`config.mk`:
```
export PLATFORM = ihp-sg13g2
export DESIGN_NAME = cordic_vector
export DESIGN_NICKNAME = d
export VERILOG_FILES = /design/src/rtl/cordic_pkg.sv /design/src/rtl/cordic_vector_stage.sv /design/src/rtl/cordic_vector.sv
export SDC_FILE = /design/constraint.sdc
export NUM_CORES = 2
export LEC_CHECK = 0
export BUFFER_PORTS_ARGS = -buffer_cell sg13g2_buf_4
export CAP_MARGIN = 30
export CORE_ASPECT_RATIO = 0.7
export CORE_MARGIN = 18
export CORE_UTILIZATION = 45
export CTS_BUF_LIST = sg13g2_buf_4 sg13g2_buf_8
export DETAILED_ROUTE_END_ITERATION = 8
export GPL_TIMING_DRIVEN = 1
export SLEW_MARGIN = 20
export SYNTH_ARGS = -nofsm -noshare
export SYNTH_HDL_FRONTEND = slang
export SYNTH_SLANG_ARGS = --single-unit
```
`constraint.sdc`:
```
create_clock -name clock -period 6.6 [get_ports clock]
set_clock_uncertainty 0.15 [all_clocks]
set_input_delay 0.66 -clock clock [delete_from_list [all_inputs] [get_ports clock]]
set_output_delay 0.66 -clock clock [all_outputs]
set_load 0.005 [all_outputs]
```
`src/rtl/cordic_pkg.sv`:
```
// Shared CORDIC constants: stage count, Q2.14 angle/gain constants and the
// arctangent table used by both the vectoring and rotation-mode CORDIC blocks.
package cordic_pkg;

    localparam int NTAB = 16;
    localparam int XYW  = 18;  // internal x/y width: headroom for negation and gain
    localparam int ZW   = 32;  // angle accumulator width, matches angle_out

    localparam logic signed [ZW-1:0] PI        = 32'sh0000_C90F;
    localparam logic signed [ZW-1:0] HALF_PI   = 32'sh0000_6488;
    localparam logic        [15:0]   CORDIC_1K = 16'h26DD;

    // atan(2^-k) in Q2.14, truncated
    localparam logic [15:0] ATAN [NTAB] = '{
        16'h3243, 16'h1DAC, 16'h0FAD, 16'h07F5,
        16'h03FE, 16'h01FF, 16'h00FF, 16'h007F,
        16'h003F, 16'h001F, 16'h000F, 16'h0007,
        16'h0003, 16'h0001, 16'h0000, 16'h0000
    };

endpackage

```
`src/rtl/cordic_vector_stage.sv`:
```
// One registered vectoring micro-rotation: drives y toward zero by +/-atan(2^-k)
// and accumulates the applied rotation in z.
module cordic_vector_stage
    import cordic_pkg::*;
#(
    parameter int          SHIFT  = 0,
    parameter logic [15:0] ATAN_K = 16'h0000
) (
    input  logic                  clock,
    input  logic                  reset,
    input  logic signed [XYW-1:0] x,
    input  logic signed [XYW-1:0] y,
    input  logic signed [ZW-1:0]  z,
    input  logic                  valid,
    output logic signed [XYW-1:0] x_next,
    output logic signed [XYW-1:0] y_next,
    output logic signed [ZW-1:0]  z_next,
    output logic                  valid_next
);

    localparam logic signed [ZW-1:0] ATAN_Z = $signed({{(ZW-16){1'b0}}, ATAN_K});

    logic signed [XYW-1:0] x_sh;
    logic signed [XYW-1:0] y_sh;

    assign x_sh = x >>> SHIFT;
    assign y_sh = y >>> SHIFT;

    // NOTE: non-blocking assignments so every stage samples its neighbour's pre-edge value.
    always_ff @(posedge clock or negedge reset) begin
        if (!reset) begin
            x_next     <= '0;
            y_next     <= '0;
            z_next     <= '0;
            valid_next <= 1'b0;
        end else begin
            valid_next <= valid;
            if (!y[XYW-1]) begin
                x_next <= x + y_sh;
                y_next <= y - x_sh;
                z_next <= z + ATAN_Z;
            end else begin
                x_next <= x - y_sh;
                y_next <= y + x_sh;
                z_next <= z - ATAN_Z;
            end
        end
    end

endmodule

```
`src/rtl/cordic_vector.sv`:
```
// Fully pipelined vectoring CORDIC: atan2(y,x) and gain-compensated magnitude,
// one sample per cycle, 18-cycle latency (pre-rotation, NTAB stages, output).
module cordic_vector
    import cordic_pkg::*;
#(
    parameter int NTAB = cordic_pkg::NTAB
) (
    input  logic        clock,
    input  logic        reset,
    input  logic [15:0] x_in,
    input  logic [15:0] y_in,
    input  logic        valid_in,
    output logic [31:0] angle_out,
    output logic [15:0] mag_out,
    output logic        valid_out
);

    localparam int PW = XYW + 17;
    localparam logic signed [16:0] MAG_K = {1'b0, CORDIC_1K};

    logic signed [XYW-1:0] xs [NTAB+1];
    logic signed [XYW-1:0] ys [NTAB+1];
    logic signed [ZW-1:0]  zs [NTAB+1];
    logic                  vs [NTAB+1];

    logic signed [XYW-1:0] x_ext, y_ext, x0, y0;
    logic signed [ZW-1:0]  z0;
    logic                  v0;

    assign x_ext = {{(XYW-16){x_in[15]}}, x_in};
    assign y_ext = {{(XYW-16){y_in[15]}}, y_in};

    // Left half-plane inputs are rotated by PI so the stages only see x >= 0.
    always_ff @(posedge clock or negedge reset) begin
        if (!reset) begin
            x0 <= '0;
            y0 <= '0;
            z0 <= '0;
            v0 <= 1'b0;
        end else begin
            v0 <= valid_in;
            if (x_in[15]) begin
                x0 <= -x_ext;
                y0 <= -y_ext;
                z0 <= y_in[15] ? -PI : PI;
            end else begin
                x0 <= x_ext;
                y0 <= y_ext;
                z0 <= '0;
            end
        end
    end

    assign xs[0] = x0;
    assign ys[0] = y0;
    assign zs[0] = z0;
    assign vs[0] = v0;

    for (genvar k = 0; k < NTAB; k++) begin : g_stage
        cordic_vector_stage #(
            .SHIFT  (k),
            .ATAN_K (ATAN[k])
        ) u_stage (
            .clock      (clock),
            .reset      (reset),
            .x          (xs[k]),
            .y          (ys[k]),
            .z          (zs[k]),
            .valid      (vs[k]),
            .x_next     (xs[k+1]),
            .y_next     (ys[k+1]),
            .z_next     (zs[k+1]),
            .valid_next (vs[k+1])
        );
    end

    logic signed [PW-1:0] prod;
    logic        [15:0]   mag_sat;
    logic signed [ZW-1:0] angle_sel;

    assign prod = PW'(xs[NTAB]) * PW'(MAG_K);

    // x_final is zero only for a zero input vector, whose angle is defined as 0.
    // NOTE: every always_comb output gets a default first so no latch is inferred.
    always_comb begin
        mag_sat = prod[29:14];
        if (prod[PW-1]) begin
            mag_sat = '0;
        end else if (|prod[PW-2:30]) begin
            mag_sat = 16'hFFFF;
        end

        angle_sel = zs[NTAB];
        if (xs[NTAB] == '0) begin
            angle_sel = '0;
        end else if (zs[NTAB] > PI) begin
            angle_sel = PI;
        end else if (zs[NTAB] < -PI) begin
            angle_sel = -PI;
        end
    end

    always_ff @(posedge clock or negedge reset) begin
        if (!reset) begin
            angle_out <= '0;
            mag_out   <= '0;
            valid_out <= 1'b0;
        end else begin
            angle_out <= angle_sel;
            mag_out   <= mag_sat;
            valid_out <= vs[NTAB];
        end
    end

endmodule

```
`ihp-sg13g2_excerpts/config.mk`:
```
# From ihp-sg13g2/config.mk (excerpt)
# A value set with ?= is a default, which the design's own settings replace.
export DONT_USE_CELLS += \
sg13g2_lgcp_1 \
sg13g2_sighold \
sg13g2_slgcp_1 \
sg13g2_dfrbp_2
export CORE_MARGIN ?= 17.5
export PLACE_DENSITY ?= 0.65
export MIN_ROUTING_LAYER    ?= Metal2
export MAX_ROUTING_LAYER    ?= Metal5
```
`ihp-sg13g2_excerpts/tech.lef`:
```
# From ihp-sg13g2/lef/sg13g2_tech.lef (excerpt)
LAYER Metal2
  TYPE ROUTING ;
  DIRECTION VERTICAL ;
  PITCH 0.48 ;
  WIDTH 0.20 ;
END Metal2
LAYER Metal3
  TYPE ROUTING ;
  DIRECTION HORIZONTAL ;
  PITCH 0.42 ;
  WIDTH 0.20 ;
END Metal3
LAYER Metal4
  TYPE ROUTING ;
  DIRECTION VERTICAL ;
  PITCH 0.48 ;
  WIDTH 0.20 ;
END Metal4
LAYER Metal5
  TYPE ROUTING ;
  DIRECTION HORIZONTAL ;
  PITCH 0.42 ;
  WIDTH 0.20 ;
END Metal5
# From ihp-sg13g2/lef/sg13g2_stdcell.lef (excerpt)
SITE CoreSite
  CLASS CORE ;
  SIZE 0.48 BY 3.78 ;
END CoreSite
```
`ihp-sg13g2_excerpts/setRC.tcl`:
```
# From ihp-sg13g2/setRC.tcl (excerpt)
# kohm/um and pF/um, for estimates until the routed wires are extracted.
set_layer_rc -layer Metal2 -resistance 2.53519E-03 -capacitance 1.69121E-04
set_layer_rc -layer Metal3 -resistance 1.54329E-03 -capacitance 1.82832E-04
set_layer_rc -layer Metal4 -resistance 6.31424E-04 -capacitance 1.66454E-04
set_layer_rc -layer Metal5 -resistance 6.84051E-04 -capacitance 8.57431E-05
set_wire_rc -signal -resistance 2.07259E-03 -capacitance 1.73072E-04
set_wire_rc -clock -resistance 2.48603E-03 -capacitance 1.44812E-04
```
`ihp-sg13g2_excerpts/cells.lib`:
```
/* Excerpt of the cell library that the flow read, with its values unchanged. Cells: for some kinds
   of gate, the type with the most instances after synthesis. It also covers part of the worst setup
   path after synthesis. Some of that path's arcs have their delay table, with only the index points
   near the path's slews and loads. Where several tables fit an arc's edges, the slowest sets its
   delay; tables that set no delay on this path are left out. Other cells, attributes and tables are
   omitted. */
/* ihp-sg13g2/lib/sg13g2_stdcell_typ_1p20V_25C.lib */
library (sg13g2_stdcell_typ_1p20V_25C) {
  delay_model : table_lookup;
  capacitive_load_unit (1,pf);
  leakage_power_unit : "1pW";
  time_unit : "1ns";
  voltage_unit : "1V";
  input_threshold_pct_fall : 50;
  input_threshold_pct_rise : 50;
  nom_temperature : 25;
  nom_voltage : 1.2;
  output_threshold_pct_fall : 50;
  output_threshold_pct_rise : 50;
  slew_lower_threshold_pct_fall : 20;
  slew_lower_threshold_pct_rise : 20;
  slew_upper_threshold_pct_fall : 80;
  slew_upper_threshold_pct_rise : 80;
  operating_conditions (sg13g2_stdcell_typ_1p20V_25C) {
    process : 1;
    temperature : 25;
    voltage : 1.2;
  }
  lu_table_template (TIMING_DELAY_7x7ds1) {
    variable_1 : input_net_transition;
    variable_2 : total_output_net_capacitance;
  }
  cell (sg13g2_a21oi_1) {
    area : 9.072;
    pin (Y) {
      direction : "output";
      function : "!((A1*A2)+B1)";
      timing () {
        related_pin : "A1";
        timing_sense : negative_unate;
        timing_type : combinational;
        cell_fall (TIMING_DELAY_7x7ds1) {
          index_1 ("0.0186, 0.0966");
          index_2 ("0.001, 0.0234");
          values ( \
            "0.0394872, 0.134277", \
            "0.0686326, 0.176287" \
          );
        }
      }
    }
    pin (A1) {
      direction : "input";
      capacitance : 0.00301392;
    }
    pin (A2) {
      direction : "input";
      capacitance : 0.00304949;
    }
    pin (B1) {
      direction : "input";
      capacitance : 0.00287829;
    }
  }
  cell (sg13g2_buf_1) {
    area : 7.2576;
    cell_leakage_power : 110.317;
    pin (X) {
      direction : "output";
      function : "A";
    }
    pin (A) {
      direction : "input";
      capacitance : 0.00226339;
    }
  }
  cell (sg13g2_buf_8) {
    area : 23.5872;
    pin (X) {
      direction : "output";
      function : "A";
      timing () {
        related_pin : "A";
        timing_sense : positive_unate;
        timing_type : combinational;
        cell_rise (TIMING_DELAY_7x7ds1) {
          index_1 ("0.0186, 0.0966, 0.174");
          index_2 ("0.001, 0.1872");
          values ( \
            "0.0558704, 0.128711", \
            "0.0936785, 0.167695", \
            "0.118276, 0.194256" \
          );
        }
      }
    }
    pin (A) {
      direction : "input";
      capacitance : 0.00856578;
    }
  }
  cell (sg13g2_dfrbpq_1) {
    area : 48.9888;
    cell_leakage_power : 510.516;
    pin (Q) {
      direction : "output";
      function : "IQ";
      timing () {
        related_pin : "CLK";
        timing_sense : non_unate;
        timing_type : rising_edge;
        cell_rise (TIMING_DELAY_7x7ds1) {
          index_1 ("0.0186, 0.0966, 0.174");
          index_2 ("0.001, 0.0234");
          values ( \
            "0.156312, 0.221556", \
            "0.193883, 0.259702", \
            "0.219552, 0.28525" \
          );
        }
      }
    }
    pin (CLK) {
      direction : "input";
      capacitance : 0.00276968;
    }
    pin (D) {
      direction : "input";
      capacitance : 0.00141962;
    }
    pin (RESET_B) {
      direction : "input";
      capacitance : 0.00508666;
    }
    ff (IQ,IQN) {
      clear : "RESET_B'";
      clocked_on : "CLK";
      next_state : "D";
    }
  }
  cell (sg13g2_o21ai_1) {
    area : 9.072;
    pin (Y) {
      direction : "output";
      function : "!((A1+A2)*B1)";
      timing () {
        related_pin : "A1";
        timing_sense : negative_unate;
        timing_type : combinational;
        cell_fall (TIMING_DELAY_7x7ds1) {
          index_1 ("0.0186, 0.0966, 0.174");
          index_2 ("0.001, 0.0234");
          values ( \
            "0.0463427, 0.141384", \
            "0.0732122, 0.176555", \
            "0.089886, 0.206298" \
          );
        }
      }
    }
    pin (A1) {
      direction : "input";
      capacitance : 0.00337155;
    }
    pin (A2) {
      direction : "input";
      capacitance : 0.0033406;
    }
    pin (B1) {
      direction : "input";
      capacitance : 0.00320963;
    }
  }
  cell (sg13g2_xnor2_1) {
    area : 14.5152;
    cell_leakage_power : 194.767;
    pin (Y) {
      direction : "output";
      function : "!(A^B)";
    }
    pin (A) {
      direction : "input";
      capacitance : 0.00562179;
    }
    pin (B) {
      direction : "input";
      capacitance : 0.00508831;
    }
  }
  cell (sg13g2_xor2_1) {
    area : 14.5152;
    pin (X) {
      direction : "output";
      function : "(A^B)";
      timing () {
        related_pin : "A";
        timing_sense : positive_unate;
        timing_type : combinational;
        when : "!B";
        cell_fall (TIMING_DELAY_7x7ds1) {
          index_1 ("0.0186, 0.0966");
          index_2 ("0.001, 0.0234");
          values ( \
            "0.0876569, 0.14919", \
            "0.116582, 0.179129" \
          );
        }
      }
    }
    pin (A) {
      direction : "input";
      capacitance : 0.00574527;
    }
    pin (B) {
      direction : "input";
      capacitance : 0.00513561;
    }
  }
}
```
==> Yosys cells after proc, flatten, opt, wreduce, memory -nomap -nowiden <==
Index checks and enable logic that the tools add are counted.
{ "op_classes": {"addsub": 91, "n_mul": 1, "n_lt_le_gt_ge": 2, "n_mux": 54, "reduce_logical": 2} }
{ "op_table": {"columns": ["cell", "count"], "rows": [
  ["$mux 32", 19],
  ["$mux 18", 33],
  ["$add 18x10->18", 2],
  ["$add 18x11->18", 2],
  ["$add 18x12->18", 2],
  ["$add 18x13->18", 2],
  ["$add 18x14->18", 2],
  ["$add 18x15->18", 2],
  ["$add 18x16->18", 2],
  ["$add 18x17->18", 2],
  ["$add 18x4->18", 2],
  ["$add 18x5->18", 2],
  ["$add 18x6->18", 2],
  ["$add 18x7->18", 2],
  ["$add 18x8->18", 2],
  ["$add 18x9->18", 2],
  ["$neg 16->18", 2],
  ["$sub 18x10->18", 2],
  ["$sub 18x11->18", 2],
  ["$sub 18x12->18", 2],
  ["$sub 18x13->18", 2],
  ["$sub 18x14->18", 2],
  ["$sub 18x15->18", 2],
  ["$sub 18x16->18", 2],
  ["45 further kinds", 54]
]} }
{ "totals": {"reg_bits": 1204, "input_bits": 35, "output_inout_bits": 49, "wordCells": 220} }

==> Depth between registers and ports, before layout <==
{ "depth": {"ltp_word": 4, "mapped_depth": 28, "mapped_depth_nobuf": 18} }

==> Modules after synthesis <==
Synthesis repeated with hierarchy kept, for this count alone.
{ "hier_totals": {"hier_cells": 11353, "area_unflattened_um2": 164512.8} }
{ "modules_own_cells": {"columns": ["mod", "n_inst", "cells_per_inst", "area_each_um2", "seq_area_each_um2"], "rows": [
  ["cordic_vector", 1, 1708, 20323.7, 3478.2],
  ["cordic_vector_stage (g_stage[3].u_stage)", 1, 810, 11166.6, 3380.2],
  ["cordic_vector_stage (g_stage[2].u_stage)", 1, 785, 11018.4, 3380.2],
  ["cordic_vector_stage (g_stage[4].u_stage)", 1, 782, 10715.3, 3380.2],
  ["cordic_vector_stage (g_stage[1].u_stage)", 1, 723, 10338.1, 3380.2],
  ["cordic_vector_stage (g_stage[5].u_stage)", 1, 735, 10138.1, 3380.2],
  ["cordic_vector_stage (g_stage[6].u_stage)", 1, 721, 10125.7, 3380.2],
  ["cordic_vector_stage (g_stage[9].u_stage)", 1, 626, 9411.0, 3380.2],
  ["cordic_vector_stage (g_stage[0].u_stage)", 1, 660, 9400.0, 3331.2],
  ["cordic_vector_stage (g_stage[7].u_stage)", 1, 605, 8969.7, 3380.2],
  ["cordic_vector_stage (g_stage[10].u_stage)", 1, 577, 8820.7, 3380.2],
  ["cordic_vector_stage (g_stage[8].u_stage)", 1, 541, 8412.7, 3380.2],
  ["cordic_vector_stage (g_stage[13].u_stage)", 1, 519, 8124.6, 3380.2],
  ["cordic_vector_stage (g_stage[11].u_stage)", 1, 506, 8093.4, 3380.2],
  ["+3 rows", null, null, null, null]
]} }

==> Worst setup path before layout <==
No wires, ideal clock.
{ "synth_path": {"path_type": "register -> register", "startpoint": "reg g_stage[15].u_stage.x_next[5]", "endpoint": "reg mag_out[10]", "setup_time_ns": 0.127, "arrival_ns": 2.831, "t_required_ns": 6.323, "path_slack_ns": 3.493, "stages_incl_launch_ff": 27, "path_buffers": 8, "synth_period_minus_slack_ns": 3.107, "cell_sequence": "dfrbpq_1 > buf_8 > nor2b_1 > buf_4 > xnor2_1 > mux2_1 > buf_2 > xor2_1 > xnor2_1 > buf_4 > xnor2_1 > a22oi_1 > and2_1 > buf_2 > a221oi_1 > buf_4 > xnor2_1 > nor2_2 > a21o_1 > a21oi_1 > o21ai_1 > o21ai_1 > a21oi_1 > a21oi_1 > buf_8 > buf_8 > a21oi_1"} }
{ "synth_via": {"elab_chain_cells": 4} }
{ "synth_lines": {"columns": ["element", "line", "text"], "rows": [
  ["start, declared", "cordic_vector_stage.sv:15", "output logic signed [XYW-1:0] x_next,"],
  ["start signal, assigned", "cordic_vector_stage.sv:39", "x_next <= x + y_sh;"],
  ["start signal, assigned", "cordic_vector_stage.sv:43", "x_next <= x - y_sh;"],
  ["$mul 18x15->33 (*)", "cordic_vector.sv:81", "assign prod = PW'(xs[NTAB]) * PW'(MAG_K);"],
  ["$reduce_or 4->1", "cordic_vector.sv:89", "end else if (|prod[PW-2:30]) begin"],
  ["$mux 16", "cordic_vector.sv:89", null],
  ["$mux 16 (*)", "cordic_vector.sv:87", "if (prod[PW-1]) begin"],
  ["net mag_sat[10]", "cordic_vector.sv:78", "logic [15:0] mag_sat;"],
  ["end signal, assigned", "cordic_vector.sv:110", "mag_out <= mag_sat;"],
  ["end, declared", "cordic_vector.sv:14", "output logic [15:0] mag_out,"]
]} }
Mark *: on every way through the listed nets, which the timed path passes. The rest lies on a longest branch.

==> Final worst setup path <==
{ "layout_path": {"startpoint": "reg g_stage[15].u_stage.x_next[16]", "endpoint": "reg mag_out[14]"} }
Same word-level chain as after synthesis.

==> Cells and area after synthesis, for the excerpt's cell types <==
{ "synth_cell_usage": {"columns": ["cell_type", "count", "area_um2"], "rows": [
  ["xnor2_1", 1379, 20016.5],
  ["buf_1", 1269, 9209.9],
  ["dfrbpq_1", 1118, 54769.5],
  ["o21ai_1", 668, 6060.1],
  ["a21oi_1", 662, 6005.7],
  ["xor2_1", 422, 6125.4],
  ["buf_8", 25, 589.7],
  ["types not in the excerpt (31)", 4467, 40657.1],
  ["total", 10010, 143433.8]
]} }

==> Worst setup path after synthesis, arc by arc <==
No wires, ideal clock.
{ "synth_launch": {"path_type": "register -> register", "launch_clock_arrival_ns": 0.0000} }
{ "synth_arcs": {"columns": ["cell_type", "arc", "edge_in_out", "in_slew_ns", "fanout", "output_load_pF", "cell_delay_ns"], "rows": [
  ["dfrbpq_1", "CLK -> Q", "rise -> rise", 0.0000, 1, 0.0087, 0.1698],
  ["buf_8", "A -> X", "rise -> rise", 0.0467, 7, 0.0233, 0.0783],
  ["nor2b_1", "B_N -> Y", "rise -> rise", 0.0264, 1, 0.0039, 0.0920],
  ["buf_4", "A -> X", "rise -> rise", 0.0530, 6, 0.0260, 0.1098],
  ["xnor2_1", "B -> Y", "rise -> rise", 0.0441, 3, 0.0166, 0.1506],
  ["mux2_1", "S -> X", "rise -> fall", 0.1662, 1, 0.0026, 0.1958],
  ["buf_2", "A -> X", "fall -> fall", 0.0345, 5, 0.0182, 0.0916],
  ["xor2_1", "A -> X", "fall -> fall", 0.0410, 1, 0.0051, 0.1072],
  ["xnor2_1", "B -> Y", "fall -> rise", 0.0726, 1, 0.0039, 0.0844],
  ["buf_4", "A -> X", "rise -> rise", 0.0706, 6, 0.0213, 0.1154],
  ["xnor2_1", "B -> Y", "rise -> rise", 0.0403, 3, 0.0124, 0.1236],
  ["a22oi_1", "A1 -> Y", "rise -> fall", 0.1337, 3, 0.0083, 0.1232],
  ["[... 3 more ...]", null, null, null, null, null, null],
  ["buf_4", "A -> X", "rise -> rise", 0.1206, 6, 0.0210, 0.1384],
  ["xnor2_1", "A -> Y", "rise -> rise", 0.0422, 2, 0.0114, 0.1247],
  ["nor2_2", "B -> Y", "rise -> fall", 0.1259, 4, 0.0119, 0.0688],
  ["a21o_1", "A2 -> X", "fall -> fall", 0.0533, 1, 0.0030, 0.1202],
  ["a21oi_1", "A2 -> Y", "fall -> rise", 0.0278, 1, 0.0035, 0.0728],
  ["o21ai_1", "A1 -> Y", "rise -> fall", 0.0586, 1, 0.0032, 0.0697],
  ["o21ai_1", "A2 -> Y", "fall -> rise", 0.0429, 2, 0.0059, 0.1028],
  ["a21oi_1", "B1 -> Y", "rise -> fall", 0.0975, 1, 0.0028, 0.0504],
  ["a21oi_1", "B1 -> Y", "fall -> rise", 0.0428, 1, 0.0087, 0.0996],
  ["buf_8", "A -> X", "rise -> rise", 0.1013, 6, 0.0242, 0.1044],
  ["buf_8", "A -> X", "rise -> rise", 0.0293, 10, 0.0326, 0.0734],
  ["a21oi_1", "A1 -> Y", "rise -> fall", 0.0301, 1, 0.0014, 0.0456]
]} }
{ "synth_capture": {"arrival_ns": 2.8306, "t_required_ns": 6.3232, "path_slack_ns": 3.4925} }

==> results.toml <==
[critical_path]
critPathKind = "register to register"
r2r_end = "mag_out[14]$_DFF_PN0_"
cp_num_buf_inv = 6
cp.required_ns = 6.80
worstPathArrival_ns = 4.82
reg2regPathDepth = 24
crit_path_max_fanout = 8
crit_cells = 24
cp-end-kind = "register"
r2r_start = "g_stage[15].u_stage.x_next[16]$_DFF_PN0_"
rrSetupSlack_ns = 1.97
crit_slowest_cell = "xnor2_1"
path_cells = "buf_1 -> buf_1 -> buf_1 -> buf_1 -> and2_1 -> buf_1 -> xnor2_1 -> xnor2_1 -> nand2_1 -> a21oi_2 -> a21o_1 -> o21ai_1 -> a21oi_1 -> xor2_1 -> xnor2_1 -> nand3b_1 -> nor4_1 -> nand2b_1 -> o21ai_1 -> o21ai_1 -> a21oi_1 -> a21oi_1 -> buf_1 -> o21ai_1"
worstSetupStartpointType = "register"
path_delay_family = "buffers and inverters"
slowest_delay_ns = 0.36
path_common_cell = "buf_1"

[die]
core.rowCount = 124
nWellTaps = 0
initial_core_util_pct = 45.38
design.die.area_um2 = 361400
core_region_area_um2 = 316100
die_h_um = 508.4
die_w_um = 710.8
ioPinCount = 84

[route]
num_vias = 60918
drc = 0
routed_wl_mm = 243.0
viasPerCell = 6.504
dr.pass1.iters = 5
detail-route-antenna-nets = 0
wl_per_cell_um = 25.94
drt_iter0_drc = 3099

[flow_run]
drv_cap = 0

[final_layout]
mostFrequentLayoutCell = "xnor2_1"
final_cells = 9366
final_cell_mix = "xnor2_1 (1379), dfrbpq_1 (1118), nor2_1 (798)"
diodes = 0
nets = 9381
area_delta_synth_final_pct = -1.142
drive_gt1_share_pct = 3.417

[timing]
drv_fanout = 1
setup-tns-final_ns = 0
worst_pin_slew_ns = 0.8533
maxSlewHeadroom_pct = 65.97
period_needed_ns = 4.626
setup_slack_ns = 1.974
min_period_over_period_pct = 70.08
finalMaxSlewViolations = 0
hold_viol = 0
fmax_mhz = 216.2
rsz0062_at_grt = "false"
setup_viol = 0

[synthesis]
ys_seq_area_share_pct = 38.18
synth.area.mux_share_pct = 1.189
yosysWarnings = 1
synth_cells = 10010
synth_comb_area_leader = "simple AND/OR/NAND/NOR gates"
syn-num-nets = 10045
synth-simple-area-share_pct = 20.45
synthXorXnorAreaFrac_pct = 18.23
syn_area_per_cell_um2 = 14.33
ys_ff_latch = 1118
synth_area_um2 = 143400
ys_types = 38
synth-compound-area-share_pct = 12.43

[place]
dp_slack_ns = 2.111
post-dp-hpwl_mm = 194.0
dpl.cell_count = 9151
routabilityCongestion = 0.4817
io_buffers = 83

[clocking]
clock_path_buffers = 4
clk_latency_ns = 0.49
cts_tree = "built"
clk_pin_slew_ns = 0.03
cts_setup_buffers = 0
cts_sinks = 1118
ctsRootBufferMaster = "buf_8"
cts_resized = 0
cts_buffers = 191
h-tree-depth = 5

[outcome]
violations = "max-fanout violations"
status = "finished with violations"

[min_path]
hold_class = "register to register"
hp-start = "g_stage[2].u_stage.valid_next$_DFF_PN0_"
min_to = "g_stage[3].u_stage.valid_next$_DFF_PN0_"
min_path_cells = 0

[grt]
antenna_found_initial = 1
grt_max_degree = 17
grt_use_total_pct = 8.453
grt_pass1_vias = 61705
grt.overflow.total = 0
grt_pass1_wl_mm = 388.6
## cells by family after synthesis
kind of cell,count (synthesis)
muxes,94
AOI/OAI and AO/OA,1797
xor gates and xnor gates,1801
buffers and inverters,1838
other,1
DFF,1118
and+or+nand+nor,3361
## synthesized netlist by cell type (all sizes together)
| cell type | number | area (um^2) |
|---|---|---|
| or4 | 32 | 464.5 |
| and3 | 67 | 851.0 |
| a21oi | 668 | 6093 |
| nand2b | 223 | 2023 |
| nor2 | 800 | 5813 |
| xor2 | 422 | 6125 |
| xnor2 | 1379 | 20020 |
| a21o | 173 | 2197 |
| inv | 371 | 2027 |
| mux2 | 94 | 1706 |
| nand2 | 672 | 4881 |
| buf | 1467 | 11620 |
| nor2b | 237 | 2165 |
| and2 | 268 | 2431 |
| o21ai | 668 | 6060 |
| nand4 | 107 | 1165 |
| or2 | 168 | 1524 |
| nand3b | 35 | 444.5 |
| a221oi | 97 | 1408 |
| nor4 | 115 | 1285 |
| or3 | 55 | 698.5 |
| and4 | 52 | 754.8 |
| a22oi | 191 | 2072 |
| nor3 | 284 | 2598 |
| dfrbpq | 1118 | 54770 |
| tielo | 1 | 7.258 |
| nand3 | 246 | 2232 |
## worst register-to-register path: stages, from the launching register on
cell and delay [ns]:
dfrbpq_1 0.25, buf_1 0.21, buf_1 0.21, buf_1 0.18, buf_1 0.16, and2_1 0.18, buf_1 0.19, xnor2_1 0.13
xnor2_1 0.19, nand2_1 0.11, a21oi_2 0.15, a21o_1 0.14, o21ai_1 0.07, a21oi_1 0.11, xor2_1 0.28, xnor2_1 0.36
nand3b_1 0.26, nor4_1 0.26, nand2b_1 0.10, o21ai_1 0.15, o21ai_1 0.11, a21oi_1 0.08, a21oi_1 0.16, buf_1 0.21
o21ai_1 0.11
## flip-flops by register name, indices dropped and copies added, names as in the netlist
| register | count |
|---|---|
| mag_out | 16 |
| x0 | 16 |
| y0 | 17 |
| valid_out | 1 |
| z0 | 3 |
| angle_out | 17 |
| g_stage.u_stage.z_next | 489 |
| g_stage.u_stage.x_next | 287 |
| g_stage.u_stage.valid_next | 16 |
| g_stage.u_stage.y_next | 255 |
| v0 | 1 |
## metrics by stage
stage	util (%)	instance area (um^2)	hold slack [ns]
floorplan	-	143400	0.03358
finish	44.86	141800	0.02724
detailed placement	43.29	136800	0.03422
global placement	43.29	136800	0.03373
global route	44.86	141800	0.01151
CTS	44.85	141800	0.003278
## worst max path at each step
stage,from,end,slack (ns)
2_1_floorplan,g_stage[15].u_stage.x_next[5]$_DFF_PN0_,mag_out[10]$_DFF_PN0_,3.49
3_3_place_gp,g_stage[15].u_stage.x_next[16]$_DFF_PN0_,mag_out[14]$_DFF_PN0_,2.11
3_5_place_dp,g_stage[15].u_stage.x_next[16]$_DFF_PN0_,mag_out[14]$_DFF_PN0_,2.11
4_1_cts,g_stage[15].u_stage.x_next[16]$_DFF_PN0_,mag_out[14]$_DFF_PN0_,2.09
5_1_grt,g_stage[15].u_stage.x_next[16]$_DFF_PN0_,mag_out[14]$_DFF_PN0_,1.67
6_report,g_stage[15].u_stage.x_next[16]$_DFF_PN0_,mag_out[14]$_DFF_PN0_,1.97
## area by class of cell
class / count / area, um^2
Tie cell: 1 / 7.258
Inverter: 371 / 2027
Fill cell: 18778 / 174300
Sequential cell: 1118 / 54770
Clock buffer: 207 / 4883
Multi-Input combinational cell: 7053 / 75010
Clock inverter: 6 / 43.55
Timing Repair Buffer: 610 / 5059
## timing repair
action	CTS	global route
hold endpoints to repair	0	2
endpoints found under the setup margin	0	0
hold buffers	0	2
## metal layers
metal | up-vias | track usage [%] | wire [um]
Metal1 | 31807 | - | -
Metal2 | 27734 | 17.90 | 113200
Metal3 | 1354 | 15.85 | 123000
Metal4 | 23 | 0.1560 | 6510
Metal5 | - | 0.02133 | 253
Power is left out: the tool's default activity adds up to more than one toggle a clock period on the data nets, which glitch-free logic cannot reach.
